--- src/rtl/manual_value_ctrl_pkg.sv ---
// Shared definitions for the manual value control: button FSM encoding
// and a width helper used to size the debounce and hold counters.
package manual_ctrl_pkg;

  typedef enum logic [1:0] {
    ST_IDLE    = 2'd0,
    ST_PRESSED = 2'd1,
    ST_REPEAT  = 2'd2
  } btn_state_t;

  // Smallest r with 2**r >= v (0 for v <= 1).
  function automatic int clog2(input longint v);
    int     r;
    longint t;
    r = 0;
    t = 1;
    while (t < v) begin
      t = t << 1;
      r = r + 1;
    end
    return r;
  endfunction

endpackage

--- src/rtl/manual_value_ctrl_button_debounce.sv ---
// One push-button path: 2-FF synchroniser (inverting to active-high),
// consecutive-cycle debounce, and an IDLE/PRESSED/REPEAT FSM that issues
// one-cycle step requests on press and during auto-repeat.
module button_debounce
  import manual_ctrl_pkg::*;
#(
  parameter int DEBOUNCE_CYC  = 50000,
  parameter int REPEAT_DELAY  = 25000000,
  parameter int REPEAT_PERIOD = 5000000
) (
  input  logic i_clock,
  input  logic i_reset,
  input  logic i_button,
  output logic o_request
);

  localparam int DB_W_RAW = clog2(longint'(DEBOUNCE_CYC) + 1);
  localparam int DB_W     = (DB_W_RAW < 1) ? 1 : DB_W_RAW;
  localparam int HOLD_MAX = (REPEAT_DELAY > REPEAT_PERIOD) ? REPEAT_DELAY : REPEAT_PERIOD;
  localparam int HOLD_W_RAW = clog2(longint'(HOLD_MAX) + 1);
  localparam int HOLD_W   = (HOLD_W_RAW < 1) ? 1 : HOLD_W_RAW;

  localparam logic [DB_W-1:0]   DB_ONE   = DB_W'(1);
  localparam logic [DB_W-1:0]   DB_LAST  = DB_W'(DEBOUNCE_CYC - 1);
  localparam logic [HOLD_W-1:0] HOLD_ONE = HOLD_W'(1);
  localparam logic [HOLD_W-1:0] DELAY_V  = HOLD_W'(REPEAT_DELAY);
  localparam logic [HOLD_W-1:0] PERIOD_V = HOLD_W'(REPEAT_PERIOD);

  logic              meta_p0;
  logic              sync_p1;
  logic              deb_q;
  logic [DB_W-1:0]   db_cnt;
  btn_state_t        state_q, state_nxt;
  logic [HOLD_W-1:0] hold_cnt, hold_nxt;

  // Two-stage synchroniser; the pin is active-low, stored pressed = 1.
  always_ff @(posedge i_clock or posedge i_reset) begin
    if (i_reset) begin
      meta_p0 <= 1'b0;
      sync_p1 <= 1'b0;
    end else begin
      meta_p0 <= ~i_button;
      sync_p1 <= meta_p0;
    end
  end

  // Accept a new level only after DEBOUNCE_CYC consecutive differing samples.
  always_ff @(posedge i_clock or posedge i_reset) begin
    if (i_reset) begin
      deb_q  <= 1'b0;
      db_cnt <= '0;
    end else if (sync_p1 != deb_q) begin
      if (db_cnt == DB_LAST) begin
        deb_q  <= sync_p1;
        db_cnt <= '0;
      end else begin
        db_cnt <= db_cnt + DB_ONE;
      end
    end else begin
      db_cnt <= '0;
    end
  end

  // FSM state and hold/repeat counter register.
  always_ff @(posedge i_clock or posedge i_reset) begin
    if (i_reset) begin
      state_q  <= ST_IDLE;
      hold_cnt <= '0;
    end else begin
      state_q  <= state_nxt;
      hold_cnt <= hold_nxt;
    end
  end

  // Next state, counter and request; the counter holds cycles since the
  // last request so a compare against the delay/period fires the next one.
  always_comb begin
    state_nxt = state_q;
    hold_nxt  = hold_cnt;
    o_request = 1'b0;
    case (state_q)
      ST_IDLE: begin
        hold_nxt = '0;
        if (deb_q) begin
          state_nxt = ST_PRESSED;
          hold_nxt  = HOLD_ONE;
          o_request = 1'b1;
        end
      end
      ST_PRESSED: begin
        if (!deb_q) begin
          state_nxt = ST_IDLE;
          hold_nxt  = '0;
        end else if (REPEAT_DELAY != 0) begin
          if (hold_cnt == DELAY_V) begin
            state_nxt = ST_REPEAT;
            hold_nxt  = HOLD_ONE;
            o_request = 1'b1;
          end else begin
            hold_nxt = hold_cnt + HOLD_ONE;
          end
        end
      end
      ST_REPEAT: begin
        if (!deb_q) begin
          state_nxt = ST_IDLE;
          hold_nxt  = '0;
        end else if (hold_cnt == PERIOD_V) begin
          hold_nxt  = HOLD_ONE;
          o_request = 1'b1;
        end else begin
          hold_nxt = hold_cnt + HOLD_ONE;
        end
      end
      default: begin
        state_nxt = ST_IDLE;
        hold_nxt  = '0;
      end
    endcase
  end

endmodule

--- src/rtl/manual_value_ctrl.sv ---
// Two active-low buttons drive a bounded signed value: each button has its
// own debounce/repeat path, simultaneous requests cancel, and steps past a
// bound either wrap to the other bound or saturate.
module manual_value_ctrl
  import manual_ctrl_pkg::*;
#(
  parameter int WIDTH         = 16,
  parameter int MIN           = 30,
  parameter int MAX           = 180,
  parameter int V0            = 180,
  parameter int STEP          = 5,
  parameter int WRAP          = 1,
  parameter int DEBOUNCE_CYC  = 50000,
  parameter int REPEAT_DELAY  = 25000000,
  parameter int REPEAT_PERIOD = 5000000
) (
  input  logic             i_clock,
  input  logic             i_reset,
  input  logic             i_increase,
  input  logic             i_decrease,
  output logic [WIDTH-1:0] o_value,
  output logic             o_step,
  output logic             o_at_min,
  output logic             o_at_max
);

  localparam int EXT_W = WIDTH + 1;

  localparam logic signed [WIDTH-1:0] MIN_V  = WIDTH'(MIN);
  localparam logic signed [WIDTH-1:0] MAX_V  = WIDTH'(MAX);
  localparam logic signed [WIDTH-1:0] V0_V   = WIDTH'(V0);
  localparam logic signed [EXT_W-1:0] MIN_X  = EXT_W'(MIN);
  localparam logic signed [EXT_W-1:0] MAX_X  = EXT_W'(MAX);
  localparam logic signed [EXT_W-1:0] STEP_X = EXT_W'(STEP);

  logic                    req_up_p0;
  logic                    req_dn_p0;
  logic signed [WIDTH-1:0] value_p1;
  logic signed [WIDTH-1:0] next_value;
  logic                    step_p1;
  logic signed [EXT_W-1:0] value_x;
  logic signed [EXT_W-1:0] up_sum;
  logic signed [EXT_W-1:0] dn_sum;

  // Resolve an upward step that may have crossed MAX.
  function automatic logic signed [WIDTH-1:0] bound_up(input logic signed [EXT_W-1:0] sum);
    if (sum > MAX_X) begin
      if (WRAP != 0) bound_up = MIN_V;
      else           bound_up = MAX_V;
    end else begin
      bound_up = sum[WIDTH-1:0];
    end
  endfunction

  // Resolve a downward step that may have crossed MIN.
  function automatic logic signed [WIDTH-1:0] bound_dn(input logic signed [EXT_W-1:0] sum);
    if (sum < MIN_X) begin
      if (WRAP != 0) bound_dn = MAX_V;
      else           bound_dn = MIN_V;
    end else begin
      bound_dn = sum[WIDTH-1:0];
    end
  endfunction

  button_debounce #(
    .DEBOUNCE_CYC (DEBOUNCE_CYC),
    .REPEAT_DELAY (REPEAT_DELAY),
    .REPEAT_PERIOD(REPEAT_PERIOD)
  ) u_up (
    .i_clock  (i_clock),
    .i_reset  (i_reset),
    .i_button (i_increase),
    .o_request(req_up_p0)
  );

  button_debounce #(
    .DEBOUNCE_CYC (DEBOUNCE_CYC),
    .REPEAT_DELAY (REPEAT_DELAY),
    .REPEAT_PERIOD(REPEAT_PERIOD)
  ) u_dn (
    .i_clock  (i_clock),
    .i_reset  (i_reset),
    .i_button (i_decrease),
    .o_request(req_dn_p0)
  );

  // Sums are one bit wider than the value so they never overflow.
  assign value_x = {value_p1[WIDTH-1], value_p1};
  assign up_sum  = value_x + STEP_X;
  assign dn_sum  = value_x - STEP_X;

  // Single-direction request wins; both at once are dropped.
  always_comb begin
    next_value = value_p1;
    if (req_up_p0 && !req_dn_p0)      next_value = bound_up(up_sum);
    else if (req_dn_p0 && !req_up_p0) next_value = bound_dn(dn_sum);
  end

  // ---- stage p1: value register and change pulse ----
  always_ff @(posedge i_clock or posedge i_reset) begin
    if (i_reset) begin
      value_p1 <= V0_V;
      step_p1  <= 1'b0;
    end else begin
      value_p1 <= next_value;
      step_p1  <= (next_value != value_p1);
    end
  end

  assign o_value  = value_p1;
  assign o_step   = step_p1;
  assign o_at_min = (value_p1 == MIN_V);
  assign o_at_max = (value_p1 == MAX_V);

endmodule

--- config.mk ---
export PLATFORM = ihp-sg13g2
export DESIGN_NAME = manual_value_ctrl
export DESIGN_NICKNAME = d
export VERILOG_FILES = /design/src/rtl/manual_value_ctrl_pkg.sv /design/src/rtl/manual_value_ctrl_button_debounce.sv /design/src/rtl/manual_value_ctrl.sv
export SDC_FILE = /design/constraint.sdc
export NUM_CORES = 1
export LEC_CHECK = 0
export BUFFER_PORTS_ARGS = -buffer_cell sg13g2_buf_1
export CAP_MARGIN = 10
export CORE_MARGIN = 17
export CORE_UTILIZATION = 45
export CTS_CLUSTER_DIAMETER = 100
export DETAILED_ROUTE_END_ITERATION = 12
export SLEW_MARGIN = 5
export SYNTH_ARGS = -nofsm -noshare
export SYNTH_HDL_FRONTEND = slang
export SYNTH_SLANG_ARGS = --single-unit
--- constraint.sdc ---
create_clock -name i_clock -period 3.9 [get_ports i_clock]
set_input_delay 0.78 -clock i_clock [delete_from_list [all_inputs] [get_ports i_clock]]
set_output_delay 0.78 -clock i_clock [all_outputs]
set_load 0.005 [all_outputs]
# Yosys cells after proc, flatten, opt, wreduce, memory -nomap -nowiden
# Index checks and enable logic that the tools add are counted.
[word_totals]
register_bits = 109
latch_bits = 0
ram_bits = 0
rom_bits = 0
in_bits = 4
elab_cells = 97
n_memories = 0
[classes]
add_sub_neg = 6
n_mul = 0
div_mod_pow = 0
magnitude_cmp = 2
n_eq_ne = 21
shift = 0
muxes = 42
bitwise_logic = 2
reduce_logical = 10
[ops]
columns = ["op", "count"]
rows = [
  ["25-bit 2-to-1 mux", 8],
  ["25-bit one-hot mux with 3 select lines", 2],
  ["16-bit 2-to-1 mux", 8],
  ["25-bit by 1-bit adder with 25-bit output (second input constant)", 2],
  ["25-bit by 23-bit equality test with 1-bit output (second input constant)", 2],
  ["25-bit equality test (second input constant)", 2],
  ["16-bit by 1-bit adder with 16-bit output (second input constant)", 2],
  ["16-bit equality test (second input constant)", 2],
  ["16-bit by 4-bit adder with 17-bit output (second input constant)", 1],
  ["17-bit by 9-bit greater-than comparator with 1-bit output (second input constant)", 1],
  ["17-bit by 6-bit < comparator with 1-bit output (second input constant)", 1],
  ["16-bit by 4-bit subtractor with 17-bit output (second input constant)", 1],
  ["16-bit by 6-bit equality test with 1-bit output (second input constant)", 1],
  ["16-bit by 9-bit equality test with 1-bit output (second input constant)", 1],
  ["2-bit 2-to-1 mux", 8],
  ["16-bit != test", 1],
  ["1-bit 2-to-1 mux", 12],
  ["2-bit one-hot mux with 3 select lines", 2],
  ["3-bit != test (second input constant)", 2],
  ["1-bit one-hot mux with 3 select lines", 2],
  ["3-bit AND reduction", 2],
  ["2-bit by 1-bit equality test with 1-bit output (second input constant)", 2],
  ["2-bit equality test (second input constant)", 2],
  ["2-bit zero test", 2],
  ["other kinds (7)", 14],
]

# Depth between registers and ports, before layout
# Gate-level depths: netlist of the first run.
[depth]
ltp_word = 9
ltp_mapped = 11
depth_no_buf = 9

# Modules after synthesis
# From an unflattened synthesis of the first run, not the netlist that was laid out.
[unflattened]
cells_unflattened = 686
hier_area_um2 = 11130.7
[by_module_without_submodules]
columns = ["mod", "instances", "cells_per_inst", "area_each_um2", "seq_area_each_um2"]
rows = [
  ["button_debounce", 2, 235, 4154.9, 2253.5],
  ["manual_value_ctrl", 1, 216, 2820.9, 832.8],
]

# Worst setup path before layout of the first run
# OpenSTA, ideal clock, no wires.
[synth_timing]
path_type = "flip-flop to flip-flop"
start = "register u_up.hold_cnt[16]"
end = "register value_p1[2], in the netlist o_value[2]"
arrival_time_ps = 1431
path_slack_ps = 2347
stages_incl_launch_ff = 11
path_buffers = 2
cell_sequence = "dfrbpq_1 -> buf_4 -> nor4_2 -> nand4_1 -> nor4_2 -> nand2_1 -> a221oi_1 -> buf_8 -> and4_2 -> a221oi_1 -> nand3b_1"
[synth_between]
elab_chain_len = 8
word_cells_on_any_way = 12
[synth_lines]
columns = ["element", "line", "text"]
rows = [
  ["start, declared", "manual_value_ctrl_button_debounce.sv:34", "logic [HOLD_W-1:0] hold_cnt, hold_nxt;"],
  ["start signal, assigned", "manual_value_ctrl_button_debounce.sv:71", "hold_cnt <= hold_nxt;"],
  ["25-bit by 23-bit equality test with 1-bit output or 25-bit equality test (tied branches)", "manual_value_ctrl_button_debounce.sv:108, manual_value_ctrl_button_debounce.sv:95", ""],
  ["1-bit 2-to-1 mux, on equally long branches", "manual_value_ctrl_button_debounce.sv:108, manual_value_ctrl_button_debounce.sv:95", ""],
  ["1-bit 2-to-1 mux, on equally long branches", "manual_value_ctrl_button_debounce.sv:105, manual_value_ctrl_button_debounce.sv:91", ""],
  ["1-bit one-hot mux with 3 select lines (*)", "manual_value_ctrl_button_debounce.sv:81", "case (state_q)"],
  ["1-bit zero test", "manual_value_ctrl.sv:96", "else if (req_dn_p0 && !req_up_p0) next_value = bound_dn(dn_sum);"],
  ["1-bit logical AND", "manual_value_ctrl.sv:96", ""],
  ["16-bit 2-to-1 mux", "manual_value_ctrl.sv:96", ""],
  ["16-bit 2-to-1 mux (*)", "manual_value_ctrl.sv:95", "if (req_up_p0 && !req_dn_p0) next_value = bound_up(up_sum);"],
  ["end signal, assigned", "manual_value_ctrl.sv:105", "value_p1 <= next_value;"],
  ["end, declared", "manual_value_ctrl.sv:38", "logic signed [WIDTH-1:0] value_p1;"],
]
# Every way passes the cells marked *; elsewhere a longest branch is shown, timed or not.
# A chain may end at the register's enable or synchronous reset.

# Final worst setup path of the first run
[layout_timing]
start = "register value_p1[12], in the netlist o_value[12]"
end = "output port o_at_min"
[layout_between]
elab_chain_len = 1
[layout_lines]
columns = ["element", "line", "text"]
rows = [
  ["16-bit by 6-bit equality test with 1-bit output", "manual_value_ctrl.sv:112", "assign o_at_min = (value_p1 == MIN_V);"],
  ["end, declared", "manual_value_ctrl.sv:23", "output logic o_at_min,"],
]
# Every way passes these cells.

==> metrics.log, run 1 <==
INFO  metric place.gp.congestion = 0.4465
INFO  metric critical_path.most_common_cell = sg13g2_buf_1
INFO  metric drt_drc_violations_left = 0
INFO  metric fmax = 0.5029 GHz
INFO  metric timing.setup.critical_path_class = flip-flop to output port
INFO  metric timing.critical_path.from = o_value[12]$_DFF_PP0_
INFO  metric drt-pass1-iter-count = 5
INFO  metric hold_path_class = flip-flop to flip-flop
INFO  metric detailedRoute.firstIterationViolations = 289
INFO  metric ys_seq_elements = 109
INFO  metric unrepaired_setup_endpoints_after_global_routing = false
INFO  metric ir_worst_vdd = 6.437 mV
INFO  metric synth_warnings = 1
INFO  metric synth_top_area_share = 47.11%
INFO  metric hp-start = u_up.meta_p0$_DFF_PP0_
INFO  metric timing.critical_path.cells = buf_1 -> nor4_1 -> nand3_1 -> nor2_1 -> buf_1
INFO  metric pwr-share-comb = 1.1%
INFO  metric setup.worst_path.end_class = output port
INFO  metric well_tap_count = 0
INFO  metric post-cts-setup-buffer-count = 0
INFO  metric synth_fp_nets = 706
INFO  metric crit_path_max_delay_family = simple AND/OR/NAND/NOR gates
INFO  metric routed_wirelength = 17800 um
INFO  metric drt.antenna.violating_nets = 0
INFO  metric finalHoldViolations = 0
INFO  metric max-cap-violations = 0
INFO  metric clockBufferDepth = 2
INFO  metric power.share.clock = 37.4%
INFO  metric relSlewSlack = 83.64%
INFO  metric grt_start_max_net_pins = 17
INFO  metric horizontal_extent_of_the_die = 192.7 um
INFO  metric post_synth_inst_count = 702
INFO  metric critPathBufInv = 2
INFO  metric initial_core_util = 46.17%
INFO  metric antenna_violations_before_repair = 0
INFO  metric grt_first_pass_wirelength = 29770 um
INFO  metric cts_hold_repair.buffers = 0
INFO  metric routed-wl-metal3 = 7421 um
INFO  metric port_buffers = 22
INFO  metric vias_per_cell = 6.526
INFO  metric cts-resized-gates = 0
INFO  metric timing.clock.skew = 0.008772 ns
INFO  metric tot_pwr = 0.002472 W
INFO  metric num-nets-final = 735
INFO  metric grt_overflow = 0
INFO  metric area_growth = 5.683%
INFO  metric routed-wl-metal4 = 427 um
INFO  metric clockRootBuffer = sg13g2_buf_8
INFO  metric failed_checks = fanout limit
INFO  metric cts_buffers = 17
INFO  metric worst-endpoint-arrival = 1.21 ns
INFO  metric drv_fanout = 1
INFO  metric finalMaxSlewViolations = 0
INFO  metric gr-usage-all-layers = 6.764%
INFO  metric row_count = 41
INFO  metric seq_area_frac_synth = 47.11%
INFO  metric worst_skew_pair.late_latency = 0.30 ns
INFO  metric p_int = 0.002141 W
INFO  metric area_of_the_die = 0.03714 sq mm
INFO  metric cp_slowest_stage_delay = 0.25 ns
INFO  metric dominantRegCellSynth = sg13g2_dfrbpq_1
INFO  metric core_area = 0.02455 sq mm
INFO  metric fin_tns_setup = 0 ns
INFO  metric critical_path_peak_fanout = 8
INFO  metric routedLengthmetal2 = 9954 um
INFO  metric run_status = finished, violations left
INFO  metric route.detailed.wl_per_inst = 24.32 um
INFO  metric critical_path.reg2reg.startpoint = u_up.hold_cnt[16]$_DFF_PP0_
INFO  metric place_hpwl = 13520 um
INFO  metric setup.worst_path.start_class = flip-flop
INFO  metric netlist_area = 0.01133 sq mm
INFO  metric floorplan.io_pins = 23
INFO  metric synth.area.top_cells = sg13g2_dfrbpq_1 47%, sg13g2_nor2_1 7.5%, sg13g2_xor2_1 6.4%
INFO  metric synth_most_common_cell = sg13g2_nor2_1
INFO  metric period_utilization_post_route = 50.99%
INFO  metric floorplan.die.height = 192.7 um
INFO  metric synth_top_cell_by_area = sg13g2_dfrbpq_1
INFO  metric antenna-diode-count = 0
INFO  metric tightestPinTransition = 0.4102 ns
INFO  metric cts_sinks = 109
INFO  metric cts_htree_levels = 4
INFO  metric drive_gt1_share = 4.508%
INFO  metric first_global_vias = 4806
INFO  metric tritoncts = done
INFO  metric synth_cell_type_count = 39
INFO  metric switching_share = 13.37%
INFO  metric cp_slowest_cell = sg13g2_nor4_1
INFO  metric synth.top_cells.by_count = 117 x sg13g2_nor2_1, 109 x sg13g2_dfrbpq_1, 59 x sg13g2_nand2_1
INFO  metric power.leakage = 836.0 nW
INFO  metric switching_power = 0.0003305 W
INFO  metric setup_viol_count_final = 0
INFO  metric seq_power_share = 61.6%
INFO  metric final_period_minus_worst_setup_slack = 1.989 ns
INFO  metric critical_path_required = 3.12 ns
INFO  metric clk_pin_slew_worst_paths = 0.03 ns
INFO  metric per_instance_average_area_after_synthesis = 16.15 sq um
INFO  metric dr_total_vias = 4777
INFO  metric power.density = 206.4 mW/mm^2
flip-flops by register name, indices dropped and copies added (netlist names):
register and cells:
u_dn.db_cnt 16, u_dn.sync_p1 1, u_dn.state_q 2, u_up.db_cnt 16, u_up.hold_cnt 25, u_dn.hold_cnt 25
o_step 1, u_up.meta_p0 1, u_up.sync_p1 1, u_dn.meta_p0 1, u_up.deb_q 1, o_value 16
u_dn.deb_q 1, u_up.state_q 2
metal layers:
metal	up-vias	share of wire (%)	global-route usage (%)
Metal1	2514	-	-
Metal4	0	2.4	0
Metal3	94	42	10.20
Metal5	-	0	0
Metal2	2169	56	17.65
power by group through the flow:
stage / sequential (W) / clock (W) / combinational, W
floorplan: 0.00154 / 0 / 0.0000171
global placement: 0.00154 / 0 / 0.0000257
detailed placement: 0.00154 / 0 / 0.0000268
CTS: 0.00152 / 0.000944 / 0.0000271
global route: 0.00152 / 0.000983 / 0.0000298
finish: 0.00152 / 0.000924 / 0.0000260
path summary, 6_finish.rpt:
path | endpoint | cells past startpoint | slack, ns
worst max-delay path | o_at_min | 5 | 1.91
worst min-delay path | u_up.sync_p1$_DFF_PP0_ | 0 | 0.19
worst max register to register | o_value[2]$_DFF_PP1_ | 9 | 1.93
worst min register to register | u_up.sync_p1$_DFF_PP0_ | 0 | 0.19
max in group asynchronous | o_value[0]$_DFF_PP0_ | 5 | 2.33
min in group asynchronous | u_up.hold_cnt[4]$_DFF_PP0_ | 2 | 0.79
cells by family after synthesis:
logic type / count (synthesis) / share of synthesized area [%]
AO/OA/AOI/OAI: 69 / 6.144
XOR/XNOR: 86 / 11.01
buffers and inverters: 81 / 6.451
flip-flops: 109 / 47.11
multiplexers: 8 / 1.473
AND/OR/NAND/NOR: 349 / 27.81
final cells by class:
cell class                      instances  area [sq um]
Clock inverter                          3         16.33
Clock buffer                           17         749.3
Timing Repair Buffer                   62         450.0
Fill cell                            1424         12570
Multi-Input combinational cell        512          5264
Sequential cell                       109          5340
Inverter                               29         159.7
placed cells by master, fill, tap and decap left out, types with 2 or more instances in the layout:
master           count
sg13g2_a22oi_1      11
sg13g2_nor2_1      117
sg13g2_nand4_1      33
sg13g2_and4_2        2
sg13g2_or4_1         2
sg13g2_a221oi_1      5
sg13g2_o21ai_1      27
sg13g2_and3_1        9
sg13g2_nor4_1       17
sg13g2_and2_1       15
sg13g2_dfrbpq_1    109
sg13g2_or2_1         6
sg13g2_a21oi_1      20
sg13g2_nand3_1      33
sg13g2_mux2_1        6
sg13g2_a21o_1        5
sg13g2_nand2b_1      5
sg13g2_and4_1       10
sg13g2_buf_16       16
sg13g2_buf_1        62
sg13g2_or3_1         3
sg13g2_nand2_1      59
sg13g2_inv_1        31
sg13g2_nor3_1       13
sg13g2_nor4_2        5
sg13g2_xnor2_1      36
sg13g2_xor2_1       50
sg13g2_nor2b_1      11
sg13g2_nand3b_1      3
sg13g2_nor2_2        4
worst reg2reg max path: stages (launching register included):
cell and delay, ns:
sg13g2_dfrbpq_1 0.26, sg13g2_and4_1 0.19, sg13g2_nand4_1 0.14, sg13g2_nor4_1 0.24, sg13g2_nor2_1 0.09, sg13g2_a221oi_1 0.36
sg13g2_buf_1 0.25, sg13g2_and4_2 0.22, sg13g2_a221oi_1 0.04, sg13g2_nand3b_1 0.07
metrics by stage:
stage / area (sq um) / utilization, % / hold slack (ns) / worst slack [ns] / cells
CTS: 11980 / 48.80 / 0.1929 / 1.890 / 732
detailed placement: 11210 / 45.68 / 0.1842 / 1.929 / 712
finish: 11980 / 48.80 / 0.1923 / 1.911 / 732
global placement: 11210 / 45.68 / 0.1851 / 2.018 / 712
floorplan: 11330 / - / 0.1836 / 1.040 / 702
global route: 11980 / 48.80 / 0.1931 / 1.714 / 732
Power figures use the tool's default switching activity.
==> inputs of run 2 (changes only) <==
Settings changed: ABC_AREA set to 1, PLACE_DENSITY set to 0.65.
Clock period 3.9 ns to 1.8 ns, I/O delays scaled along.
==> metrics.log, run 2 <==
INFO  metric run_status = finished, violations left
INFO  metric failed_checks = fanout limit, setup timing
INFO  metric crit_path_max_delay_family = simple AND/OR/NAND/NOR gates
INFO  metric cts_hold_repair.buffers = 0 (unchanged)
INFO  metric worst-endpoint-arrival = 2.30 ns (+1.09 ns)
INFO  metric area_of_the_die = 0.03672 sq mm (-1.1%)
INFO  metric period_utilization_post_route = 117.5%
INFO  metric finalHoldViolations = 0 (unchanged)
INFO  metric final_period_minus_worst_setup_slack = 2.115 ns
INFO  metric core_area = 0.02433 sq mm (-0.91%)
INFO  metric cp_slowest_cell = sg13g2_dfrbpq_2
INFO  metric drive_gt1_share = 17.93% (+13 points)
INFO  metric dr_total_vias = 6453 (+35%)
INFO  metric synth_warnings = 1 (unchanged)
INFO  metric drt.antenna.violating_nets = 0 (unchanged)
INFO  metric unrepaired_setup_endpoints_after_global_routing = true
INFO  metric cp_slowest_stage_delay = 0.20 ns (-0.05 ns)
INFO  metric detailedRoute.firstIterationViolations = 422 (+46%)
INFO  metric area_growth = 36.77%
INFO  metric post-route-worst-setup-slack = -0.3151 ns (-2.226 ns)
INFO  metric floorplan.io_pins = 23 (unchanged)
INFO  metric routed_wirelength = 22790 um (+28%)
INFO  metric num-nets-final = 1190 (+62%)
INFO  metric drt_drc_violations_left = 0 (unchanged)
INFO  metric r2r_end = o_step$_DFF_PP0_
INFO  metric route.detailed.wl_per_inst = 19.01 um (-22%)
INFO  metric dominantRegCellSynth = sg13g2_dfrbpq_1
INFO  metric timing.critical_path.cells = nand2_2 -> buf_2 -> nand2_2 -> buf_2 -> nand3_1 -> buf_4 -> nor2_2 -> nand3_1 -> buf_2 -> a21oi_2 -> nand2_2 -> nor2_2 -> nand2_2 -> nor3_2 -> nand2_2 -> nand2_2 -> buf_8 -> nand2_2 -> o21ai_1 -> xnor2_1 -> nand2_2 -> nor2_2 -> nand2_2
INFO  metric setup.worst_path.end_class = flip-flop
INFO  metric cts_sinks = 109 (unchanged)
INFO  metric critical_path_required = 1.98 ns (-1.14 ns)
INFO  metric fmax = 0.4728 GHz
INFO  metric synth.area.top_cells = sg13g2_dfrbpq_1 48%, sg13g2_nor2_1 8.0%, sg13g2_nand2_1 7.6%
INFO  metric timing.setup.critical_path_class = flip-flop to flip-flop
INFO  metric finalMaxSlewViolations = 0 (unchanged)
INFO  metric horizontal_extent_of_the_die = 191.6 um (-0.56%)
INFO  metric row_count = 41 (unchanged)
INFO  metric critical_path.most_common_cell = sg13g2_nand2_2
INFO  metric synth_top_area_share = 47.75% (+0.64 points)
INFO  metric critical_path.reg2reg.startpoint = o_value[0]$_DFF_PP0_
INFO  metric synth_top_cell_by_area = sg13g2_dfrbpq_1
INFO  metric hp-start = i_increase
INFO  metric clockBufferDepth = 2 (unchanged)
INFO  metric fin_tns_setup = -1.609 ns (-1.609 ns)
INFO  metric regs_by_ff_count = u_dn.hold_cnt (25), u_up.hold_cnt (25)
INFO  metric tritoncts = done
INFO  metric most_frequent_cells_in_the_layout = 355 x sg13g2_buf_1, 106 x sg13g2_inv_1, 104 x sg13g2_dfrbpq_1, 103 x sg13g2_nor2_1, 94 x sg13g2_nand2_1
INFO  metric clk_pin_slew_worst_paths = 0.03 ns (about the same)
INFO  metric clockRootBuffer = sg13g2_buf_8
INFO  metric fillers = 1303 (-8.5%)
INFO  metric setup_viol_count_final = 20 (+20)
INFO  metric ys_seq_elements = 109 (unchanged)
INFO  metric reg2regPathDepth = 23 (+14)
INFO  metric max-cap-violations = 0 (unchanged)
INFO  metric cts_buffers = 17 (unchanged)
INFO  metric whs_path_depth = 2 (+2)
INFO  metric synth_cell_type_count = 32 (-18%)
INFO  metric antenna_violations_before_repair = 0 (unchanged)
INFO  metric tightestPinTransition = 0.4520 ns (+0.04183 ns)
INFO  metric grt_overflow = 0 (unchanged)
INFO  metric hold-path-endpoint = u_up.meta_p0$_DFF_PP0_
INFO  metric cts_htree_levels = 4 (unchanged)
INFO  metric well_tap_count = 0 (unchanged)
INFO  metric synth_most_common_cell = sg13g2_nor2_1
INFO  metric initial_core_util = 45.97% (-0.20 points)
INFO  metric relSlewSlack = 81.97% (-1.7 points)
INFO  metric antenna-diode-count = 0 (unchanged)
INFO  metric post_synth_inst_count = 798 (+14%)
INFO  metric reg2reg_setup_slack = -0.32 ns (-2.25 ns)
INFO  metric power.density = 357.8 mW/mm^2 (+73%)
INFO  metric hold_path_class = primary input to flip-flop
INFO  metric timing.clock.skew = 0.006584 ns (-0.002188 ns)
INFO  metric netlist_area = 0.01118 sq mm (-1.3%)
INFO  metric gr-usage-all-layers = 8.117% (+1.4 points)
INFO  metric mostFrequentLayoutCell = sg13g2_buf_1
INFO  metric floorplan.die.height = 191.6 um (-0.56%)
INFO  metric setup.worst_path.start_class = flip-flop
INFO  metric place.gp.congestion = 0.5038 (+13%)
INFO  metric synth.top_cells.by_count = 123 x sg13g2_nor2_1, 118 x sg13g2_inv_1, 117 x sg13g2_nand2_1
INFO  metric power.leakage = 648.6 nW (-22%)
INFO  metric grt_first_pass_wirelength = 35260 um (+18%)
INFO  metric drt-pass1-iter-count = 4 (-1)
INFO  metric seq_area_frac_synth = 47.75% (+0.64 points)
INFO  metric critical_path_peak_fanout = 4 (-4)
INFO  metric grt_start_max_net_pins = 17 (unchanged)
INFO  metric place_hpwl = 15900 um (+18%)
INFO  metric first_global_vias = 6155 (+28%)
INFO  metric worst_skew_pair.late_latency = 0.30 ns (about the same)
INFO  metric critPathBufInv = 5 (+3)
INFO  metric ir_worst_vdd = 9.262 mV (+44%)
INFO  metric per_instance_average_area_after_synthesis = 14.01 sq um (-13%)
INFO  metric drv_fanout = 1 (unchanged)
INFO  metric port_buffers = 22 (unchanged)
INFO  metric synth_fp_nets = 802 (+14%)
INFO  metric vias_per_cell = 5.382 (-18%)
INFO  metric dp_slack = -0.3054 ns (-2.234 ns)
==> run 2: cell count changes in the layout (fill, tap and decap cells not counted), sizes merged, moves of 10 or more <==
cell	before	now
nand4	33	15
buf	79	415
nor2	121	139
inv	32	126
a22oi	11	1
xnor2	36	20
nand2	59	143
nor4	22	12
and4	12	0
nor3	14	98
xor2	50	2
o21ai	27	13
nand3	33	56
==> run 2: area by class of cell <==
cell class / instances / area [sq um] / area share, %
Sequential cell: 109 / 5349 / 34.97
Multi-Input combinational cell: 549 / 5276 / 34.50
Timing Repair Buffer: 386 / 3103 / 20.29
Clock buffer: 29 / 836.4 / 5.469
Inverter: 123 / 713.1 / 4.662
Clock inverter: 3 / 16.33 / 0.1068
==> run 2: how the worst max path moves through the flow <==
stage | slack [ns] | start | to | depth (start not counted)
final | -0.32 | o_value[0]$_DFF_PP0_ | o_step$_DFF_PP0_ | 23
after global routing | -0.47 | o_value[0]$_DFF_PP0_ | o_step$_DFF_PP0_ | 23
after CTS | -0.16 | o_value[0]$_DFF_PP0_ | o_step$_DFF_PP0_ | 23
after detailed placement | -0.31 | o_value[0]$_DFF_PP0_ | o_step$_DFF_PP0_ | 20
after global placement | -0.22 | o_value[0]$_DFF_PP0_ | o_step$_DFF_PP0_ | 20
after floorplan | -0.01 | o_value[1]$_DFF_PP0_ | o_step$_DFF_PP0_ | 18
==> run 2: through the flow <==
step / instance area, sq um / util, % / std cells / hold slack, ns / total power, W
global placement: 13180 / 54.17 / 1065 / 0.1894 / 0.003380
CTS: 14660 / 60.28 / 1169 / 0.1594 / 0.005515
global route: 15290 / 62.87 / 1199 / 0.1509 / 0.005609
detailed placement: 13180 / 54.17 / 1065 / 0.1883 / 0.003380
finish: 15290 / 62.87 / 1199 / 0.1721 / 0.005472
floorplan: 11190 / - / 798 / 0.1836 / 0.003358
==> run 2: where the power goes <==
group	internal, W	switching [W]	total (W)
Sequential	0.00329	0.00000473	0.00329
Combinational	0.0000126	0.0000449	0.0000576
Clock	0.00141	0.000712	0.00212
==> run 2: what timing repair did <==
| item | in CTS | in global routing |
|---|---|---|
| resized for setup | 24 | 91 |
| pin swaps | 28 | 41 |
| endpoints found under the setup margin | 8 | 39 |
| setup buffers | 73 | 61 |
==> run 2: cells by family after synthesis <==
group | after synthesis | share of synthesized area, %
AO/OA/AOI/OAI | 38 | 3.277
XOR/XNOR | 22 | 2.856
buffers and inverters | 140 | 8.113
flip-flops | 109 | 47.75
multiplexers | 2 | 0.3245
AND/OR/NAND/NOR | 487 | 37.68
==> run 2: layer usage <==
layer / GRT usage [%] / wire (um)
Metal2: 20.21 / 12360
Metal3: 12.90 / 9522
Metal4: 0.1576 / 902
Metal5: 0 / 5
==> inputs of run 3 (changes only) <==
Settings changed: CELL_PAD_IN_SITES_DETAIL_PLACEMENT set to 1, CELL_PAD_IN_SITES_GLOBAL_PLACEMENT set to 1, CORE_UTILIZATION 45 to 44, PLACE_DENSITY 0.65 to unset, PLACE_DENSITY_LB_ADDON set to 0.1.
==> metrics.log, run 3 (synthesis results as in run 2) <==
INFO  metric run_status = finished, violations left
INFO  metric failed_checks = fanout limit, setup timing
INFO  metric cts_buffers = 17 (unchanged)
INFO  metric initial_core_util = 45.41% (-0.56 points)
INFO  metric unrepaired_setup_endpoints_after_global_routing = true
INFO  metric place.gp.congestion = 0.4888 (-3.0%)
INFO  metric fmax = 0.4380 GHz (-7.4%)
INFO  metric area_growth = 37.40%
INFO  metric row_count = 41 (unchanged)
INFO  metric regs_by_ff_count = u_dn.hold_cnt (25), u_up.hold_cnt (25)
INFO  metric drive_gt1_share = 22.53% (+4.6 points)
INFO  metric clockBufferDepth = 2 (unchanged)
INFO  metric post_dp_cell_area = 0.01313 sq mm (-0.37%)
INFO  metric power.leakage = 515.9 nW (-20%)
INFO  metric num-nets-final = 1186 (-0.34%)
INFO  metric routed-wl-metal3 = 11520 um (+21%)
INFO  metric tritoncts = done
INFO  metric detailedRoute.firstIterationViolations = 422 (unchanged)
INFO  metric cts_sinks = 109 (unchanged)
INFO  metric finalHoldViolations = 0 (unchanged)
INFO  metric setup_viol_count_final = 28 (+40%)
INFO  metric antenna-diode-count = 0 (unchanged)
INFO  metric final_design_area_no_fill = 0.01536 sq mm (+0.46%)
INFO  metric post-route-worst-setup-slack = -0.4831 ns (-0.1680 ns)
INFO  metric clk_pin_slew_worst_paths = 0.03 ns (about the same)
INFO  metric drt-pass1-iter-count = 5 (+1)
INFO  metric cp_slowest_cell = sg13g2_dfrbpq_2
INFO  metric fin_tns_setup = -3.411 ns (-1.802 ns)
INFO  metric floorplan.die.height = 193.4 um (+0.93%)
INFO  metric antenna_violations_before_repair = 0 (unchanged)
INFO  metric routed-wl-metal4 = 1758 um (+95%)
INFO  metric finalCoreUtilization = 62.40% (-0.47 points)
INFO  metric mostFrequentLayoutCell = sg13g2_buf_1
INFO  metric reg2reg_setup_slack = -0.48 ns (-0.17 ns)
INFO  metric max-cap-violations = 0 (unchanged)
INFO  metric timing.setup.critical_path_class = flip-flop to flip-flop
INFO  metric grt_first_pass_wirelength = 45100 um (+28%)
INFO  metric routed_wirelength = 30460 um (+34%)
INFO  metric setup.worst_path.start_class = flip-flop
INFO  metric routedLengthmetal2 = 17160 um (+39%)
INFO  metric first_global_vias = 7062 (+15%)
INFO  metric period_utilization_post_route = 126.8% (+9.3 points)
INFO  metric dp_slack = -0.3656 ns (-0.06017 ns)
INFO  metric drt.antenna.violating_nets = 0 (unchanged)
INFO  metric power.density = 358.5 mW/mm^2 (+0.19%)
INFO  metric drt_drc_violations_left = 0 (unchanged)
INFO  metric worst-endpoint-arrival = 2.47 ns (+0.17 ns)
INFO  metric hold_path_class = primary input to flip-flop
INFO  metric timing.clock.skew = 0.009729 ns (+0.003145 ns)
INFO  metric horizontal_extent_of_the_die = 193.4 um (+0.93%)
INFO  metric relSlewSlack = 83.66% (+1.7 points)
INFO  metric critical_path_required = 1.98 ns (about the same)
INFO  metric cts_htree_levels = 4 (unchanged)
INFO  metric port_buffers = 22 (unchanged)
INFO  metric most_frequent_cells_in_the_layout = 346 x sg13g2_buf_1, 103 x sg13g2_nor2_1, 97 x sg13g2_dfrbpq_1, 95 x sg13g2_inv_1, 75 x sg13g2_nand2_1
INFO  metric critical_path.most_common_cell = sg13g2_nand2_2
INFO  metric tot_pwr = 0.005508 W (+0.65%)
INFO  metric gr-usage-all-layers = 10.30% (+2.2 points)
INFO  metric drv_fanout = 1 (unchanged)
INFO  metric dr_total_vias = 7002 (+8.5%)
INFO  metric route.detailed.wl_per_inst = 25.51 um (+34%)
INFO  metric critical_path_peak_fanout = 7 (+3)
INFO  metric area_of_the_die = 0.03741 sq mm (+1.9%)
INFO  metric finalMaxSlewViolations = 0 (unchanged)
INFO  metric floorplan.io_pins = 23 (unchanged)
INFO  metric ir_worst_vdd = 13.64 mV (+47%)
INFO  metric tightestPinTransition = 0.4096 ns (-0.04237 ns)
INFO  metric place_hpwl = 19560 um (+23%)
INFO  metric cp_slowest_stage_delay = 0.20 ns (about the same)
INFO  metric final_period_minus_worst_setup_slack = 2.283 ns (+0.1680 ns)
INFO  metric grt_overflow = 0 (unchanged)
INFO  metric well_tap_count = 0 (unchanged)
INFO  metric timing.critical_path.cells = nand2_2 -> nand2_2 -> buf_2 -> nand3_1 -> buf_1 -> nor3_2 -> nand3_1 -> buf_1 -> nand2_2 -> nand2_2 -> nor2_2 -> nand2_2 -> nor3_2 -> nand2_2 -> nand2_2 -> buf_2 -> nand2_2 -> o21ai_1 -> xnor2_1 -> nand2_2 -> nor2_2 -> nand2_2
INFO  metric vias_per_cell = 5.864 (+9.0%)
INFO  metric setup.worst_path.end_class = flip-flop
INFO  metric grt_start_max_net_pins = 17 (unchanged)
INFO  metric clockRootBuffer = sg13g2_buf_8
INFO  metric worst_skew_pair.late_latency = 0.30 ns (about the same)
INFO  metric core_area = 0.02462 sq mm (+1.2%)
[run 3: repair_timing]
action | in CTS | in global routing
setup endpoints to repair | 19 | 49
setup buffers | 88 | 51
hold buffers | 0 | 0
gates resized for setup | 81 | 94
hold endpoints to repair | 0 | 0
pin swaps | 60 | 65
[run 3: area by class of cell]
cell class,count,area [sq um]
multi-input combinational,549,5416
clock inverter,3,16.33
timing repair buffer,382,3005
inverter,123,736.6
clock buffer,28,829.2
fill,1792,9259
sequential,109,5362
[run 3: final timing paths]
check,depth (start not counted),to,from
max,22,o_step$_DFF_PP0_,o_value[1]$_DFF_PP0_
min,2,u_up.meta_p0$_DFF_PP0_,i_increase
max reg2reg,22,o_step$_DFF_PP0_,o_value[1]$_DFF_PP0_
min reg2reg,0,u_up.sync_p1$_DFF_PP0_,u_up.meta_p0$_DFF_PP0_
max in group asynchronous,4,o_value[5]$_DFF_PP1_,i_reset
min in group asynchronous,3,u_dn.hold_cnt[17]$_DFF_PP0_,i_reset
[run 3: critical path: cells and delay by family, from the launching register on]
family	cells	cell delay, ns
compound gates	1	0.16
simple gates	16	1.23
flops	1	0.20
buf+inv	4	0.45
xor+xnor	1	0.14
[run 3: where the power goes]
part | switching (W) | internal, W
Sequential | 0.00000457 | 0.00329
Combinational | 0.0000486 | 0.0000134
Clock | 0.000749 | 0.00141
Total | 0.000802 | 0.00471
[run 3: per-layer routing]
layer | global-route usage (%) | part of all wire, % | up-vias
Metal1 | - | - | 3428
Metal2 | 27.49 | 56 | 3323
Metal3 | 14.61 | 38 | 245
Metal4 | 0.5589 | 5.8 | 6
Metal5 | 0 | 0.066 | -
[run 3: per-stage QoR]
stage	hold WS [ns]	cells
floorplan	0.1836	798
global placement	0.1895	1064
detailed placement	0.1947	1064
CTS	0.1489	1178
global route	0.1588	1194
finish	0.1753	1194
